`config.mk`:
```
export PLATFORM = ihp-sg13g2
export DESIGN_NAME = vend_change_ctrl
export DESIGN_NICKNAME = d
export VERILOG_FILES = /design/src/rtl/vend_pkg.sv /design/src/rtl/vend_coin_counter.sv /design/src/rtl/vend_change_ctrl.sv
export SDC_FILE = /design/constraint.sdc
export NUM_CORES = 1
export LEC_CHECK = 0
export ABC_AREA = 1
export BUFFER_PORTS_ARGS = -buffer_cell sg13g2_buf_2
export CORE_MARGIN = 20
export CORE_UTILIZATION = 60
export DETAILED_ROUTE_END_ITERATION = 10
export PLACE_DENSITY = 0.95
export SETUP_SLACK_MARGIN = 0.15
export SYNTH_ARGS = -nofsm -noshare
export SYNTH_HDL_FRONTEND = slang
export SYNTH_SLANG_ARGS = --single-unit
```
`constraint.sdc`:
```
create_clock -name clk -period 2.8 [get_ports clk]
set_clock_uncertainty 0.05 [all_clocks]
set_input_delay 0.56 -clock clk [delete_from_list [all_inputs] [get_ports clk]]
set_output_delay 0.56 -clock clk [all_outputs]
set_load 0.02 [all_outputs]
```
`src/rtl/vend_pkg.sv`:
```
// Shared types and constants for the change dispenser: FSM states, hopper
// select codes and the coin values in Rs.5 units.
package vend_pkg;

  typedef enum logic [2:0] {
    ST_IDLE,
    ST_PICK,
    ST_PULSE,
    ST_WAIT_ACK,
    ST_DONE
  } vend_state_t;

  localparam logic SEL_RS5  = 1'b0;
  localparam logic SEL_RS10 = 1'b1;

  localparam int AMT_W = 3;
  localparam logic [AMT_W-1:0] UNITS_RS5  = 3'd1;
  localparam logic [AMT_W-1:0] UNITS_RS10 = 3'd2;

  function automatic logic [AMT_W-1:0] coin_units(input logic sel);
    return (sel == SEL_RS10) ? UNITS_RS10 : UNITS_RS5;
  endfunction

endpackage

```
`src/rtl/vend_coin_counter.sv`:
```
// Per-hopper inventory: loads INIT on reset, adds refills with saturation and
// takes one coin off on a dispense; both may land in the same cycle.
module vend_coin_counter #(
  parameter int               CNT_W = 4,
  parameter logic [CNT_W-1:0] INIT  = '0
) (
  input  logic             clk,
  input  logic             rst,
  input  logic             refill,
  input  logic [CNT_W-1:0] refill_cnt,
  input  logic             dec,
  output logic [CNT_W-1:0] cnt
);

  localparam logic [CNT_W:0] MAX = {1'b0, {CNT_W{1'b1}}};

  logic [CNT_W:0] sum;

  // One spare bit holds the refill overflow; dec only follows a nonzero count
  always_comb begin
    sum = {1'b0, cnt} + (refill ? {1'b0, refill_cnt} : '0);
    if (dec) sum = sum - {{CNT_W{1'b0}}, 1'b1};
  end

  always_ff @(posedge clk or negedge rst) begin
    if (!rst)               cnt <= INIT;
    else if (refill || dec) cnt <= (sum > MAX) ? MAX[CNT_W-1:0] : sum[CNT_W-1:0];
  end

endmodule

```
`src/rtl/vend_change_ctrl.sv`:
```
// Change dispenser: greedy Rs.10/Rs.5 payout over a pulse/ack hopper handshake.
// Define VEND_CHG_JAM_TIMEOUT_EN to abort a dispense after TIMEOUT ack-less cycles.
module vend_change_ctrl
  import vend_pkg::*;
#(
  parameter int CNT_W   = 4,
  parameter int INIT10  = 8,
  parameter int INIT5   = 8,
  parameter int TIMEOUT = 15
) (
  input  logic             clk,
  input  logic             rst,
  input  logic             req_valid,
  input  logic [2:0]       req_amt,
  output logic             req_ready,
  output logic             disp_pulse,
  output logic             disp_sel,
  input  logic             disp_ack,
  input  logic             refill_valid,
  input  logic             refill_sel,
  input  logic [CNT_W-1:0] refill_cnt,
  output logic             done,
  output logic [2:0]       short_amt,
  output logic             err_short,
  output logic             err_jam,
  output logic [CNT_W-1:0] cnt10,
  output logic [CNT_W-1:0] cnt5
);

  vend_state_t      state, state_n;
  logic [AMT_W-1:0] rem, rem_n;
  logic             sel, sel_n;
  logic             jam_n, timed_out, ack_ok;
  logic             esh_q;

  assign ack_ok = (state == ST_WAIT_ACK) && disp_ack;

  vend_coin_counter #(.CNT_W(CNT_W), .INIT(CNT_W'(INIT10))) u_cnt10 (
    .clk(clk), .rst(rst),
    .refill(refill_valid && (refill_sel == SEL_RS10)), .refill_cnt(refill_cnt),
    .dec(ack_ok && (sel == SEL_RS10)), .cnt(cnt10)
  );

  vend_coin_counter #(.CNT_W(CNT_W), .INIT(CNT_W'(INIT5))) u_cnt5 (
    .clk(clk), .rst(rst),
    .refill(refill_valid && (refill_sel == SEL_RS5)), .refill_cnt(refill_cnt),
    .dec(ack_ok && (sel == SEL_RS5)), .cnt(cnt5)
  );

`ifdef VEND_CHG_JAM_TIMEOUT_EN
  localparam int TMR_W = $clog2(TIMEOUT + 1);
  logic [TMR_W-1:0] tmr;
  logic             ejam_q;

  assign timed_out = (tmr == TMR_W'(TIMEOUT - 1));

  always_ff @(posedge clk or negedge rst) begin
    if (!rst)                                  tmr <= '0;
    else if (state == ST_PULSE)                tmr <= '0;
    else if (state == ST_WAIT_ACK && !disp_ack) tmr <= tmr + TMR_W'(1);
  end

  always_ff @(posedge clk or negedge rst) begin
    if (!rst)                                       ejam_q <= 1'b0;
    else if (state_n == ST_DONE && state != ST_DONE) ejam_q <= jam_n;
  end

  assign err_jam = done & ejam_q;
`else
  assign timed_out = 1'b0;
  assign err_jam   = 1'b0;
`endif

  always_comb begin
    state_n = state;
    rem_n   = rem;
    sel_n   = sel;
    jam_n   = 1'b0;
    case (state)
      ST_IDLE: if (req_valid) begin
        rem_n   = req_amt;
        state_n = (req_amt == '0) ? ST_DONE : ST_PICK;
      end
      ST_PICK: begin
        if (rem >= UNITS_RS10 && cnt10 != '0) begin
          sel_n   = SEL_RS10;
          state_n = ST_PULSE;
        end else if (cnt5 != '0) begin
          sel_n   = SEL_RS5;
          state_n = ST_PULSE;
        end else begin
          state_n = ST_DONE;
        end
      end
      ST_PULSE: state_n = ST_WAIT_ACK;
      ST_WAIT_ACK: begin
        if (disp_ack) begin
          rem_n   = rem - coin_units(sel);
          state_n = (rem_n == '0) ? ST_DONE : ST_PICK;
        end else if (timed_out) begin
          jam_n   = 1'b1;
          state_n = ST_DONE;
        end
      end
      ST_DONE: state_n = ST_IDLE;
      default: state_n = ST_IDLE;
    endcase
  end

  always_ff @(posedge clk or negedge rst) begin
    if (!rst) begin
      state <= ST_IDLE;
      rem   <= '0;
      sel   <= SEL_RS5;
    end else begin
      state <= state_n;
      rem   <= rem_n;
      sel   <= sel_n;
    end
  end

  // Result is captured on entry to DONE so it lines up with the done pulse
  always_ff @(posedge clk or negedge rst) begin
    if (!rst) begin
      short_amt <= '0;
      esh_q     <= 1'b0;
    end else if (state_n == ST_DONE && state != ST_DONE) begin
      short_amt <= rem_n;
      esh_q     <= (rem_n != '0) && !jam_n;
    end
  end

  assign req_ready  = (state == ST_IDLE);
  assign disp_pulse = (state == ST_PULSE);
  assign disp_sel   = sel;
  assign done       = (state == ST_DONE);
  assign err_short  = done & esh_q;

endmodule

```
`ihp-sg13g2_excerpts/config.mk`:
```
# Some lines of ihp-sg13g2/config.mk
# The design's config.mk overrides what is set with ?=.
export DONT_USE_CELLS += \
sg13g2_lgcp_1 \
sg13g2_sighold \
sg13g2_slgcp_1 \
sg13g2_dfrbp_2
export CORE_MARGIN ?= 17.5
export PLACE_DENSITY ?= 0.65
export MIN_ROUTING_LAYER    ?= Metal2
export MAX_ROUTING_LAYER    ?= Metal5
```
`ihp-sg13g2_excerpts/tech.lef`:
```
# Some lines of ihp-sg13g2/lef/sg13g2_tech.lef
LAYER Metal1
  TYPE ROUTING ;
  DIRECTION HORIZONTAL ;
  PITCH 0.42 ;
  WIDTH 0.16 ;
END Metal1
LAYER Metal2
  TYPE ROUTING ;
  DIRECTION VERTICAL ;
  PITCH 0.48 ;
  WIDTH 0.20 ;
END Metal2
LAYER Metal3
  TYPE ROUTING ;
  DIRECTION HORIZONTAL ;
  PITCH 0.42 ;
  WIDTH 0.20 ;
END Metal3
LAYER Metal4
  TYPE ROUTING ;
  DIRECTION VERTICAL ;
  PITCH 0.48 ;
  WIDTH 0.20 ;
END Metal4
LAYER Metal5
  TYPE ROUTING ;
  DIRECTION HORIZONTAL ;
  PITCH 0.42 ;
  WIDTH 0.20 ;
END Metal5
# Some lines of ihp-sg13g2/lef/sg13g2_stdcell.lef
SITE CoreSite
  CLASS CORE ;
  SIZE 0.48 BY 3.78 ;
END CoreSite
```
`ihp-sg13g2_excerpts/setRC.tcl`:
```
# Some lines of ihp-sg13g2/setRC.tcl
# Resistance in kohm and capacitance in pF, per um of wire. Final timing uses extracted values instead.
set_layer_rc -layer Metal2 -resistance 2.53519E-03 -capacitance 1.69121E-04
set_layer_rc -layer Metal3 -resistance 1.54329E-03 -capacitance 1.82832E-04
set_layer_rc -layer Metal4 -resistance 6.31424E-04 -capacitance 1.66454E-04
set_layer_rc -layer Metal5 -resistance 6.84051E-04 -capacitance 8.57431E-05
set_wire_rc -signal -resistance 2.07259E-03 -capacitance 1.73072E-04
set_wire_rc -clock -resistance 2.48603E-03 -capacitance 1.44812E-04
```
`ihp-sg13g2_excerpts/cells.lib`:
```
/* Excerpt of the cell library that the flow read, with its values unchanged. Cells: for some kinds
   of gate, the type with the most total area after synthesis of the first run. Some cells of the
   worst setup path after layout of the first run are included. Delay tables are given for some arcs
   of that path, cut to the rows and columns near its slews and loads. The other tables are samples,
   cut to their first index points. Other cells, attributes and tables are omitted. */
/* ihp-sg13g2/lib/sg13g2_stdcell_typ_1p20V_25C.lib */
library (sg13g2_stdcell_typ_1p20V_25C) {
  delay_model : table_lookup;
  capacitive_load_unit (1,pf);
  leakage_power_unit : "1pW";
  time_unit : "1ns";
  voltage_unit : "1V";
  input_threshold_pct_fall : 50;
  input_threshold_pct_rise : 50;
  nom_temperature : 25;
  nom_voltage : 1.2;
  output_threshold_pct_fall : 50;
  output_threshold_pct_rise : 50;
  slew_lower_threshold_pct_fall : 20;
  slew_lower_threshold_pct_rise : 20;
  slew_upper_threshold_pct_fall : 80;
  slew_upper_threshold_pct_rise : 80;
  operating_conditions (sg13g2_stdcell_typ_1p20V_25C) {
    process : 1;
    temperature : 25;
    voltage : 1.2;
  }
  power_lut_template (POWER_7x7ds1) {
    variable_1 : input_transition_time;
    variable_2 : total_output_net_capacitance;
  }
  lu_table_template (TIMING_DELAY_7x7ds1) {
    variable_1 : input_net_transition;
    variable_2 : total_output_net_capacitance;
  }
  power_lut_template (passive_POWER_7x1ds1) {
    variable_1 : input_transition_time;
  }
  cell (sg13g2_buf_2) {
    area : 9.072;
    pin (X) {
      direction : "output";
      function : "A";
      timing () {
        related_pin : "A";
        timing_sense : positive_unate;
        timing_type : combinational;
        cell_rise (TIMING_DELAY_7x7ds1) {
          index_1 ("0.0186, 0.0966, 0.174");
          index_2 ("0.001, 0.0468");
          values ( \
            "0.0560683, 0.126202", \
            "0.0935084, 0.164723", \
            "0.117733, 0.190429" \
          );
        }
      }
    }
    pin (A) {
      direction : "input";
      capacitance : 0.00261926;
    }
  }
  cell (sg13g2_dfrbpq_1) {
    area : 48.9888;
    cell_leakage_power : 510.516;
    pin (Q) {
      direction : "output";
      function : "IQ";
    }
    pin (CLK) {
      direction : "input";
      capacitance : 0.00276968;
      internal_power () {
        rise_power (passive_POWER_7x1ds1) {
          index_1 ("0.0186, 0.0966, 0.174");
          values ( \
            "0.0110468, 0.0106605, 0.0106869" \
          );
        }
      }
    }
    pin (D) {
      direction : "input";
      capacitance : 0.00141962;
    }
    pin (RESET_B) {
      direction : "input";
      capacitance : 0.00508666;
    }
    ff (IQ,IQN) {
      clear : "RESET_B'";
      clocked_on : "CLK";
      next_state : "D";
    }
  }
  cell (sg13g2_inv_1) {
    area : 5.4432;
    cell_leakage_power : 63.0032;
    pin (Y) {
      direction : "output";
      function : "!(A)";
      timing () {
        related_pin : "A";
        timing_sense : negative_unate;
        timing_type : combinational;
        cell_fall (TIMING_DELAY_7x7ds1) {
          index_1 ("0.0186, 0.0966");
          index_2 ("0.001, 0.0234, 0.039");
          values ( \
            "0.0198838, 0.0721482, 0.106608", \
            "0.0396842, 0.11785, 0.155482" \
          );
        }
      }
    }
    pin (A) {
      direction : "input";
      capacitance : 0.00286745;
    }
  }
  cell (sg13g2_nand2_1) {
    area : 7.2576;
    cell_leakage_power : 81.2456;
    pin (Y) {
      direction : "output";
      function : "!(A*B)";
      timing () {
        related_pin : "B";
        timing_sense : negative_unate;
        timing_type : combinational;
        cell_rise (TIMING_DELAY_7x7ds1) {
          index_1 ("0.0186, 0.0966");
          index_2 ("0.001, 0.0234, 0.039");
          values ( \
            "0.0264791, 0.090237, 0.133536", \
            "0.0522366, 0.133473, 0.178013" \
          );
        }
      }
      internal_power () {
        related_pin : "B";
        rise_power (POWER_7x7ds1) {
          index_1 ("0.0186, 0.0966");
          index_2 ("0.001, 0.0234, 0.039");
          values ( \
            "0.00191815, 0.00206323, 0.00203896", \
            "0.00176814, 0.00192937, 0.00193448" \
          );
        }
      }
    }
    pin (A) {
      direction : "input";
      capacitance : 0.00288593;
    }
    pin (B) {
      direction : "input";
      capacitance : 0.00297812;
    }
  }
  cell (sg13g2_nor2_1) {
    area : 7.2576;
    pin (Y) {
      direction : "output";
      function : "!(A+B)";
      timing () {
        related_pin : "B";
        timing_sense : negative_unate;
        timing_type : combinational;
        cell_fall (TIMING_DELAY_7x7ds1) {
          index_1 ("0.0186, 0.0966, 0.174");
          index_2 ("0.001, 0.0234, 0.039");
          values ( \
            "0.0219387, 0.0737406, 0.108211", \
            "0.0431965, 0.119781, 0.157191", \
            "0.0545436, 0.154157, 0.198188" \
          );
        }
      }
    }
    pin (A) {
      direction : "input";
      capacitance : 0.00304068;
    }
    pin (B) {
      direction : "input";
      capacitance : 0.00291906;
    }
  }
  cell (sg13g2_nor2_2) {
    area : 10.8864;
    cell_leakage_power : 165.861;
    pin (Y) {
      direction : "output";
      function : "!(A+B)";
    }
    pin (A) {
      direction : "input";
      capacitance : 0.00580332;
    }
    pin (B) {
      direction : "input";
      capacitance : 0.00560432;
    }
  }
  cell (sg13g2_xnor2_1) {
    area : 14.5152;
    cell_leakage_power : 194.767;
    pin (Y) {
      direction : "output";
      function : "!(A^B)";
      timing () {
        related_pin : "B";
        timing_sense : non_unate;
        timing_type : combinational;
        cell_rise (TIMING_DELAY_7x7ds1) {
          index_1 ("0.0186, 0.0966, 0.174");
          index_2 ("0.001, 0.0234");
          values ( \
            "0.04714, 0.18021", \
            "0.0754391, 0.216223", \
            "0.0931871, 0.250497" \
          );
        }
      }
    }
    pin (A) {
      direction : "input";
      capacitance : 0.00562179;
    }
    pin (B) {
      direction : "input";
      capacitance : 0.00508831;
    }
  }
}
```
Word level (Yosys, flattened, before mapping):

Cells that the tools add are included.

* bits in registers: 19
* bits of input ports: 13
* output and inout port bits: 17
* word-level logic and storage cells: 60

* add/subtract/negate cells: 5
* magnitude comparators: 3
* equality and inequality tests: 6
* multiplexer cells: 19
* bitwise logic cells: 3
* reduce and logical (&&, ||, !) cells: 17

Operators by type and width (count)
* 3-bit two-way mux: 8
* 4-bit two-way mux: 4
* 3-bit case mux with 4 select lines: 1
* 4-bit by 5-bit adder with 5-bit output: 2
* 5-bit by 4-bit greater-than comparator with 1-bit output (second input constant): 2
* 5-bit two-way mux: 2
* 5-bit by 1-bit subtractor with 5-bit output (second input constant): 2
* 3-bit zero test: 3
* 4-bit nonzero test: 2
* 1-bit logical AND: 7
* 3-bit by 2-bit == test with 1-bit output (second input constant): 2
* 3-bit == test (second input constant): 2
* 3-bit case mux with 2 select lines: 1
* 3-bit by 1-bit == test with 1-bit output (second input constant): 1
* 3-bit by 2-bit >= comparator with 1-bit output (second input constant): 1
* 3-bit inequality test (second input constant): 1
* 3-bit nonzero test: 1
* 3-bit by 2-bit subtractor with 3-bit output: 1
* 1-bit logical OR: 2
* 1-bit two-way mux: 2
* 2-bit two-way mux: 1
* 1-bit inverter: 2
* 2-bit AND reduction: 1
* 2-bit nonzero test: 1
* 1-bit bitwise AND: 1

Logic depth before layout (Yosys ltp):

Gate-level depths: netlist of the first run.

* depth in word-level cells: 8
* gate-level depth with buffers: 13
* gate-level depth less buffers: 13

Modules after synthesis:

From an unflattened synthesis of the first run, not the netlist that was laid out.

* cell total of the unflattened synthesis: 190
* area total of the unflattened synthesis: 2444.0 um2

Modules (own cells, without submodules)
* vend_change_ctrl: instances 1, cells each 102, area an instance 1311.8 um2, seq. area each 538.9 um2
* vend_coin_counter: instances 2, cells each 44, area an instance 566.1 um2, seq. area each 196.0 um2

Least setup slack after synthesis of the first run:

OpenSTA, ideal clock, no wires.

* kind: input to register
* from: input refill_valid
* to: register u_cnt5.cnt[0]
* library setup time: 120 ps
* arrival time: 1350 ps
* required time: 2630 ps
* slack: 1281 ps
* stages on the path: 12
* buffers on the path: 0
* cells stage by stage: inv_1 -> nor2_2 -> nand2_1 -> xnor2_1 -> nor2b_2 -> nor2b_2 -> nor2b_1 -> nor2_1 -> nor2b_1 -> nand2_1 -> nand2_1 -> nand2_1

* longest elaborated chain between the ends: 7
* elaborated cells between the ends (all ways): 8
* those cells by class: add/sub (2); order compare (1); mux (3); reduce/logical (2)

RTL lines
* start, declared: line vend_change_ctrl.sv:19 `input logic refill_valid,`
* 1-bit logical AND (*): line vend_change_ctrl.sv:46 `.refill(refill_valid && (refill_sel == SEL_RS5)), .refill_cnt(refill_cnt),`
* 4-bit two-way mux: line vend_coin_counter.sv:21 `sum = {1'b0, cnt} + (refill ? {1'b0, refill_cnt} : '0);`
* 4-bit by 5-bit adder with 5-bit output: line vend_coin_counter.sv:21
* 5-bit by 1-bit subtractor with 5-bit output: line vend_coin_counter.sv:22 `if (dec) sum = sum - {{CNT_W{1'b0}}, 1'b1};`
* 5-bit two-way mux: line vend_coin_counter.sv:22
* 5-bit by 4-bit greater-than comparator with 1-bit output: line vend_coin_counter.sv:27 `else if (refill || dec) cnt <= (sum > MAX) ? MAX[CNT_W-1:0] : sum[CNT_W-1:0];`
* 4-bit two-way mux: line vend_coin_counter.sv:27
* end signal, assigned: line vend_coin_counter.sv:27
* end, declared: line vend_coin_counter.sv:12 `output logic [CNT_W-1:0] cnt`

Every way passes the cells marked *; elsewhere a longest branch is shown, timed or not.
A chain may end at the register's enable or synchronous reset.

Worst setup path after layout of the first run:

Ends and elaborated chain as after synthesis.

Use of the excerpt's cells after synthesis of the first run:

Instances and area
* dfrbpq_1: count 19, area 930.8 um2
* nand2_1: count 38, area 275.8 um2
* inv_1: count 32, area 174.2 um2
* xnor2_1: count 11, area 159.7 um2
* nor2_2: count 8, area 87.1 um2
* nor2_1: count 11, area 79.8 um2
* buf_2: count 1, area 9.1 um2
* other types (20): count 73, area 749.3 um2
* total: count 193, area 2465.7 um2

Slew, load and delay along the final worst setup path of the first run:

With extracted wires. A load is pins plus wire; the timer also models wire resistance, so a delay can differ from the table's value at that load.

* kind: input to register
* input arrival: 0.5600 ns

Arcs
* buf_2: timing arc A->X, transitions rise->rise, input wire delay 0.0001 ns, input slew 0.0002 ns, load capacitance 0.0228 pF, cell delay 0.0804 ns
* inv_1: timing arc A->Y, transitions rise->fall, input wire delay 0.0001 ns, input slew 0.0555 ns, load capacitance 0.0059 pF, cell delay 0.0433 ns
* nor2_2: timing arc B->Y, transitions fall->rise, input wire delay 0.0000 ns, input slew 0.0303 ns, load capacitance 0.0156 pF, cell delay 0.0800 ns
* nand2_1: timing arc A->Y, transitions rise->fall, input wire delay 0.0001 ns, input slew 0.0809 ns, load capacitance 0.0096 pF, cell delay 0.0903 ns
* xnor2_1: timing arc B->Y, transitions fall->rise, input wire delay 0.0001 ns, input slew 0.0735 ns, load capacitance 0.0096 pF, cell delay 0.1203 ns
* nor2b_2: timing arc B_N->Y, transitions rise->rise, input wire delay 0.0000 ns, input slew 0.1110 ns, load capacitance 0.0100 pF, cell delay 0.1478 ns
* nor2b_2: timing arc A->Y, transitions rise->fall, input wire delay 0.0001 ns, input slew 0.0704 ns, load capacitance 0.0094 pF, cell delay 0.0463 ns
* nor2b_1: timing arc A->Y, transitions fall->rise, input wire delay 0.0001 ns, input slew 0.0318 ns, load capacitance 0.0112 pF, cell delay 0.1005 ns
* nor2_1: timing arc B->Y, transitions rise->fall, input wire delay 0.0001 ns, input slew 0.1084 ns, load capacitance 0.0081 pF, cell delay 0.0703 ns
* nor2b_1: timing arc A->Y, transitions fall->rise, input wire delay 0.0001 ns, input slew 0.0481 ns, load capacitance 0.0040 pF, cell delay 0.0624 ns
* nand2_1: timing arc A->Y, transitions rise->fall, input wire delay 0.0000 ns, input slew 0.0556 ns, load capacitance 0.0033 pF, cell delay 0.0515 ns
* nand2_1: timing arc B->Y, transitions fall->rise, input wire delay 0.0000 ns, input slew 0.0373 ns, load capacitance 0.0078 pF, cell delay 0.0534 ns
* nand2_1: timing arc A->Y, transitions rise->fall, input wire delay 0.0001 ns, input slew 0.0466 ns, load capacitance 0.0020 pF, cell delay 0.0426 ns

* arrival time: 1.5503 ns
* required time: 2.8133 ns
* slack: 1.2631 ns

==> results.md, run 1 <==
- Pins over their fanout limit: 0
- Die width: 104 um
- Static leakage: just over 80 nW
- Netlist cell types: 27
- Endpoint of the worst register-to-register path: esh_q
- Worst reg2reg setup slack: ~1.5 ns
- Fin. Hold Viols: 0
- Fmax: 651 MHz
- Slowest stage cell, crit path: nor2b_2
- Post-synthesis sequential area ratio: 37.7%
- Critical path endpoint category: flip-flop
- Well-Tap Cells: 0
- Setup violators final: 0
- Worst Path Max Fanout: 5
- Overall routing resource usage: 5.89%
- Global placement routability congestion: between 0.4 and 0.5
- RSZ-0062 raised after global routing: false
- Drt total wl: 4210 um
- Slew HR: ~91%
- Area Growth Syn to Fin: 12.6%
- WP data required: 2.81 ns
- Routed via count: around 1,200
- Commonest non-fill, non-tap cells in the layout: nand2_1, inv_1, buf_2
- Setup tns final: 0 ns
- Metal4 Track Usage GR: 0%
- Initial Util: 63.9%
- Busiest grt layer: Metal2
- IO buf count: 28
- Hold Path End: esh_q
- Root Buffer: buf_2
- PnR worst setup slack: about 1.3 ns
- HP Start: esh_q
- Clock-pin slew on the worst setup and hold paths: ~0.06 ns
- Yosys reg bits: 19
- GRT Metal2 Usage: 16.5%
- Routing usage on Metal3: 8.17%
- Post-route ant nets: 0
- CTS resizes: 0
- Setup WS pre-CTS: between 1 and 1.5 ns
- WP data arrival: 1.55 ns
- Cell area after synthesis: 2470 um2
- WS Path Type: input port to flip-flop
- Drt first pass iters: 4
- Initial antenna violation count: 0
- Vias per cell: approximately 5.4
- Hold Buf Count CTS: 0
- R2r startpoint: disp_sel
- Fraction of layout cells with a size suffix above 1: 25.4%
- Syn_nets: between 200 and 250
- Hold Crit Depth: 2
- 1st-iter DRT viols: 77
- CTS tree: done
- Hold Path Class: flip-flop to flip-flop
- Max Slew Vio Count: 0
- Avg WL per Cell: 18.5 um
- Global-route wire length before repair: 7210 um
- MaxCap Viol Count: 0
- Critical path, cell by cell: buf_2 -> inv_1 -> nor2_2 -> nand2_1 -> xnor2_1 -> nor2b_2 -> nor2b_2 -> nor2b_1 -> nor2_1 -> nor2b_1 -> nand2_1 -> nand2_1 -> nand2_1
- Vias in the first global route: 1,274
- H-tree levels: 2
- CP Launch Type: input port
- Clock power frac: 7.4%
- Layout Nets: 242
- Core ar.: a little under 4000 um2
- Min Tclk post-route: 1.54 ns
- Antenna diode count: 0
- Most common cell after layout, fill and taps aside: nand2_1
- Ports: 30
- Total CTS buffers: 5
- Die footprint: ~11,000 um2
- Pint: 789 uW
- Final HPWL DP: 3570 um
- Status: completed
- FF-to-FF path depth: 10
- Switching Fraction: 35.4%
- Slew @ Worst Pin: 0.221 ns
- DR DRC count: 0
- Pwr dens: 440 nW/um2
- Synth Instances: 193
- Fill cells: 191
- Most frequent CP cell: nand2_1
- Clock buffer depth: 2
- Overall power: 1.22 mW
- Total grt overflow: 0
- Yosys warns: 1
- Pin count of the biggest net entering global routing: 9
- Sequential Power Share: 49.3%
- Setup Fix Bufs, Post-CTS: 0
- Die Y: 104 um
- Final Cycle Share: 54.9%
- Worst-skew pair later-pin latency: 0.18 ns
- Crit-path max cell delay: 0.15 ns
- Row count: 16
- Avg Inst Size Synth: 12.8 um2
- # clock sinks: 19
- Sw Pwr: approximately 430 uW
- Worst vdd ir: 3.82 mV
- Logic pwr share: 43.3%
## sequential cells by signal, indices dropped and copies added, names as in the netlist
name,flops
state,3
rem,3
disp_sel,1
u_cnt10.cnt,4
u_cnt5.cnt,4
short_amt,3
esh_q,1
## metrics by stage
step	cell area, um2	util, %	hold WS [ns]	std cells
2_1_floorplan	2470	-	0.220	193
3_3_place_gp	2730	70.6	0.231	222
3_5_place_dp	2730	70.6	0.239	222
4_1_cts	2780	71.9	0.256	228
5_1_grt	2780	71.9	0.271	228
6_report	2780	71.9	0.253	228
## cell families (layout without fill, tap and decap cells)
group,Yosys count,after routing,share of synthesized area (%)
AND/OR/NAND/NOR,101,101,36.3
buffers and inverters,37,72,8.76
flip-flops,19,19,37.7
AO/OA/AOI/OAI,18,18,6.92
XOR/XNOR,17,17,10.0
other,1,1,0.294
## worst max-delay path: cells and delay by family
family                    cells  cell delay (ns)
buffers and inverters         2             0.12
and+or+nand+nor              10             0.74
xor gates and xnor gates      1             0.12
## power groups by stage
stage / sequential (mW) / combinational (mW) / clock [mW]
after floorplan: 0.626 / 0.350 / 0
after global placement: 0.603 / 0.513 / 0
after detailed placement: 0.607 / 0.529 / 0
after CTS: 0.602 / 0.534 / 0.0928
after global routing: 0.613 / 0.594 / 0.102
final: 0.602 / 0.529 / 0.0903
## worst max path at each step
stage	start	to	depth (start not counted)
global route	refill_valid	u_cnt5.cnt[0]	13
global placement	refill_valid	u_cnt5.cnt[1]	13
finish	refill_valid	u_cnt5.cnt[0]	13
CTS	refill_valid	u_cnt5.cnt[0]	13
floorplan	refill_valid	u_cnt5.cnt[0]	12
detailed placement	refill_valid	u_cnt5.cnt[0]	13
## Yosys cell counts, drive strengths merged
library cell | instances | area share [%]
xor2 | 6 | 3.5
inv | 35 | 8.1
nor2b | 12 | 5.2
o21ai | 7 | 2.6
nor4 | 1 | 0.44
nor3 | 9 | 3.9
dfrbpq | 19 | 38
a221oi | 1 | 0.59
nand2 | 45 | 14
a22oi | 1 | 0.44
and2 | 1 | 0.37
a21oi | 9 | 3.3
nand3b | 1 | 0.52
buf | 2 | 0.66
nand4 | 1 | 0.44
xnor2 | 11 | 6.5
tielo | 1 | 0.29
nand2b | 3 | 1.1
nor2 | 19 | 6.8
nand3 | 9 | 3.3
## metal layers
metal   vias up  wire (um)
Metal2      527       2450
Metal5        -          0
Metal1      677          -
Metal4        0        141
Metal3       28       1620
## final cells by class
| type | count | area (um2) | share of cell area [%] |
|---|---|---|---|
| clock buffers | 5 | 45.4 | 1.63 |
| clock inverters | 1 | 5.44 | 0.196 |
| inverters | 35 | 200 | 7.19 |
| multi-input cells | 136 | 1310 | 47.3 |
| flip-flops and latches | 19 | 931 | 33.5 |
| tie cells | 1 | 7.26 | 0.261 |
| repair buffers | 31 | 276 | 9.93 |
Power figures use the tool's default switching activity.
==> run 2: changes to the inputs <==
--- a/config.mk
+++ b/config.mk
@@ -8,9 +8,9 @@
 export ABC_AREA = 1
 export BUFFER_PORTS_ARGS = -buffer_cell sg13g2_buf_2
 export CORE_MARGIN = 20
-export CORE_UTILIZATION = 60
+export CORE_UTILIZATION = 56
 export DETAILED_ROUTE_END_ITERATION = 10
-export PLACE_DENSITY = 0.95
+export PLACE_DENSITY = 0.91
 export SETUP_SLACK_MARGIN = 0.15
 export SYNTH_ARGS = -nofsm -noshare
 export SYNTH_HDL_FRONTEND = slang
==> constraint.sdc (replaced) <==
create_clock -name clk -period 1.6 [get_ports clk]
set_clock_uncertainty 0.05 [all_clocks]
set_input_delay 0.32 -clock clk [delete_from_list [all_inputs] [get_ports clk]]
set_output_delay 0.32 -clock clk [all_outputs]
set_load 0.02 [all_outputs]
==> run 2 against run 1 <==
Compared with the run above:
- clock power up 73%
- non-clock buffer count did not move
- sequential share of layout area stayed put
- sequential cell count unchanged
- clock-buffer cell count unchanged
- critical path depth is 3 lower
- total power rose by 74%
- final area is the same
- cell count stayed put
- via count is 1.6% lower
- critical endpoint unchanged
==> results.md, run 2 (synthesized netlist as in run 1, its figures left out) <==
- Status: completed
- Worst reg2reg setup slack: 0.30 ns (-1.17 ns)
- CTS tree: done
- Die footprint: 11,300 um2 (+4.4%)
- Initial Util: 62.0% (-1.9 points)
- Hold Buf Count CTS: 0 (unchanged)
- Commonest non-fill, non-tap cells in the layout: nand2_1, inv_1, buf_2
- Fin util: 69.8% (-2.1 points)
- WS Path Type: flip-flop to flip-flop
- Antenna diode count: 0 (unchanged)
- Critical path endpoint category: flip-flop
- Overall power: 2.12 mW (+74%)
- Most frequent CP cell: nand2_1
- Worst Path Max Fanout: 5 (unchanged)
- Clock-pin slew on the worst setup and hold paths: 0.05 ns (about the same)
- Vias per cell: 5.32 (-1.6%)
- Hold Path Class: flip-flop to flip-flop
- Layout Nets: 242 (unchanged)
- Clock buffer depth: 2 (unchanged)
- Top Registers: u_cnt10.cnt: 4 flops, u_cnt5.cnt: 4 flops
- Total grt overflow: 0 (unchanged)
- Overall routing resource usage: 5.59% (-0.29 points)
- 1st-iter DRT viols: 41 (-47%)
- Routed via count: 1,212 (-1.6%)
- Vias in the first global route: 1,264 (-0.78%)
- Setup Fix Bufs, Post-CTS: 0 (unchanged)
- Final Cycle Share: 81.5%
- Slew @ Worst Pin: 0.217 ns (-0.00377 ns)
- Post-route ant nets: 0 (unchanged)
- Avg WL per Cell: 17.7 um (-4.2%)
- Crit-path max cell delay: 0.24 ns (+0.09 ns)
- Worst path bufs/invs: 0 (-2)
- Busiest grt layer: Metal2
- Well-Tap Cells: 0 (unchanged)
- Most common cell after layout, fill and taps aside: nand2_1
- Setup WS pre-CTS: 0.137 ns (-0.933 ns)
- # clock sinks: 19 (unchanged)
- Routing usage on Metal3: 8.23% (+0.056 points)
- CTS resizes: 0 (unchanged)
- Row count: 16 (unchanged)
- Critical path's top delay family: simple AND/OR/NAND/NOR gates
- Slowest stage cell, crit path: dfrbpq_1
- Global-route wire length before repair: 6930 um (-3.9%)
- DR DRC count: 0 (unchanged)
- Fin. Hold Viols: 0 (unchanged)
- Min Tclk post-route: 1.30 ns
- Metal4 Track Usage GR: 0% (unchanged)
- WP data required: 1.62 ns (-1.19 ns)
- Global placement routability congestion: 0.498 (+1.1%)
- GRT Metal2 Usage: 15.0% (-1.5 points)
- CP Launch Type: flip-flop
- Ports: 30 (unchanged)
- Pins over their fanout limit: 0 (unchanged)
- Worst-skew pair later-pin latency: 0.19 ns (about the same)
- Root Buffer: buf_2
- Static leakage: 84.9 nW (+2.9%)
- Area Growth Syn to Fin: 12.6% (unchanged)
- Setup tns final: 0 ns (unchanged)
- Critical path, cell by cell: nand2_2 -> nor2_2 -> nand2_1 -> nor2_2 -> nand2_2 -> nor2_2 -> nor2b_1 -> nand2_1 -> nand2_1 -> nand2_1
- Fraction of layout cells with a size suffix above 1: 25.4% (unchanged)
- Slew HR: 91.3% (+0.15 points)
- Final HPWL DP: 3460 um (-3.1%)
- Pin count of the biggest net entering global routing: 9 (unchanged)
- Fmax: 767 MHz
- Max Slew Vio Count: 0 (unchanged)
- Total CTS buffers: 5 (unchanged)
- WP data arrival: 1.33 ns (-0.22 ns)
- Setup violators final: 0 (unchanged)
- Drt total wl: 4030 um (-4.2%)
- Initial antenna violation count: 0 (unchanged)
- H-tree levels: 2 (unchanged)
- Die width: 106 um (+2.2%)
- Worst vdd ir: 9.80 mV (+160%)
- Pwr dens: 765 nW/um2 (+74%)
- MaxCap Viol Count: 0 (unchanged)
- Core ar.: 3980 um2 (+3.0%)
- PnR worst setup slack: 0.296 ns (-0.967 ns)
- Die Y: 106 um (+2.2%)
- RSZ-0062 raised after global routing: false
- Drt first pass iters: 4 (unchanged)
- IO buf count: 28 (unchanged)
run 2: per-stage QoR:
stage	area, um2	cells	hold slack (ns)
after global placement	2730	222	0.234
after CTS	2780	228	0.261
final	2780	228	0.259
after global routing	2780	228	0.273
after detailed placement	2730	222	0.242
after floorplan	2470	193	0.220
run 2: area by class of cell:
type | count | area, um2
multi-input cells | 136 | 1310
fillers | 220 | 1200
flip-flops and latches | 19 | 931
repair buffers | 31 | 276
inverters | 35 | 200
clock buffers | 5 | 45.4
tie cells | 1 | 7.26
clock inverters | 1 | 5.44
run 2: layer usage:
metal   routed length [um]  part of all wire [%]
Metal2                2310                    57
Metal3                1650                    41
Metal4                  76                   1.9
Metal5                   0                     0
run 2: final timing paths:
| kind | from | to | cells past startpoint |
|---|---|---|---|
| worst max register to register | state[0] | u_cnt5.cnt[0] | 10 |
| worst max-delay path | state[0] | u_cnt5.cnt[0] | 10 |
| max in group asynchronous | rst | state[1] | 2 |
| worst min-delay path | short_amt[0] | short_amt[0] | 2 |
| min in group asynchronous | rst | short_amt[1] | 1 |
| worst min register to register | short_amt[0] | short_amt[0] | 2 |
run 2: where the power goes:
group | switching (mW) | internal, mW
Clock | 0.0918 | 0.0638
Sequential | 0.112 | 0.936
Combinational | 0.538 | 0.381
Total | 0.742 | 1.38
run 2: worst min-delay path, delay by kind of cell (launching register included):
family                 cells  cell delay, ns
AOI/OAI and AO/OA          1            0.06
buffers and inverters      1            0.04
DFF                        1            0.19
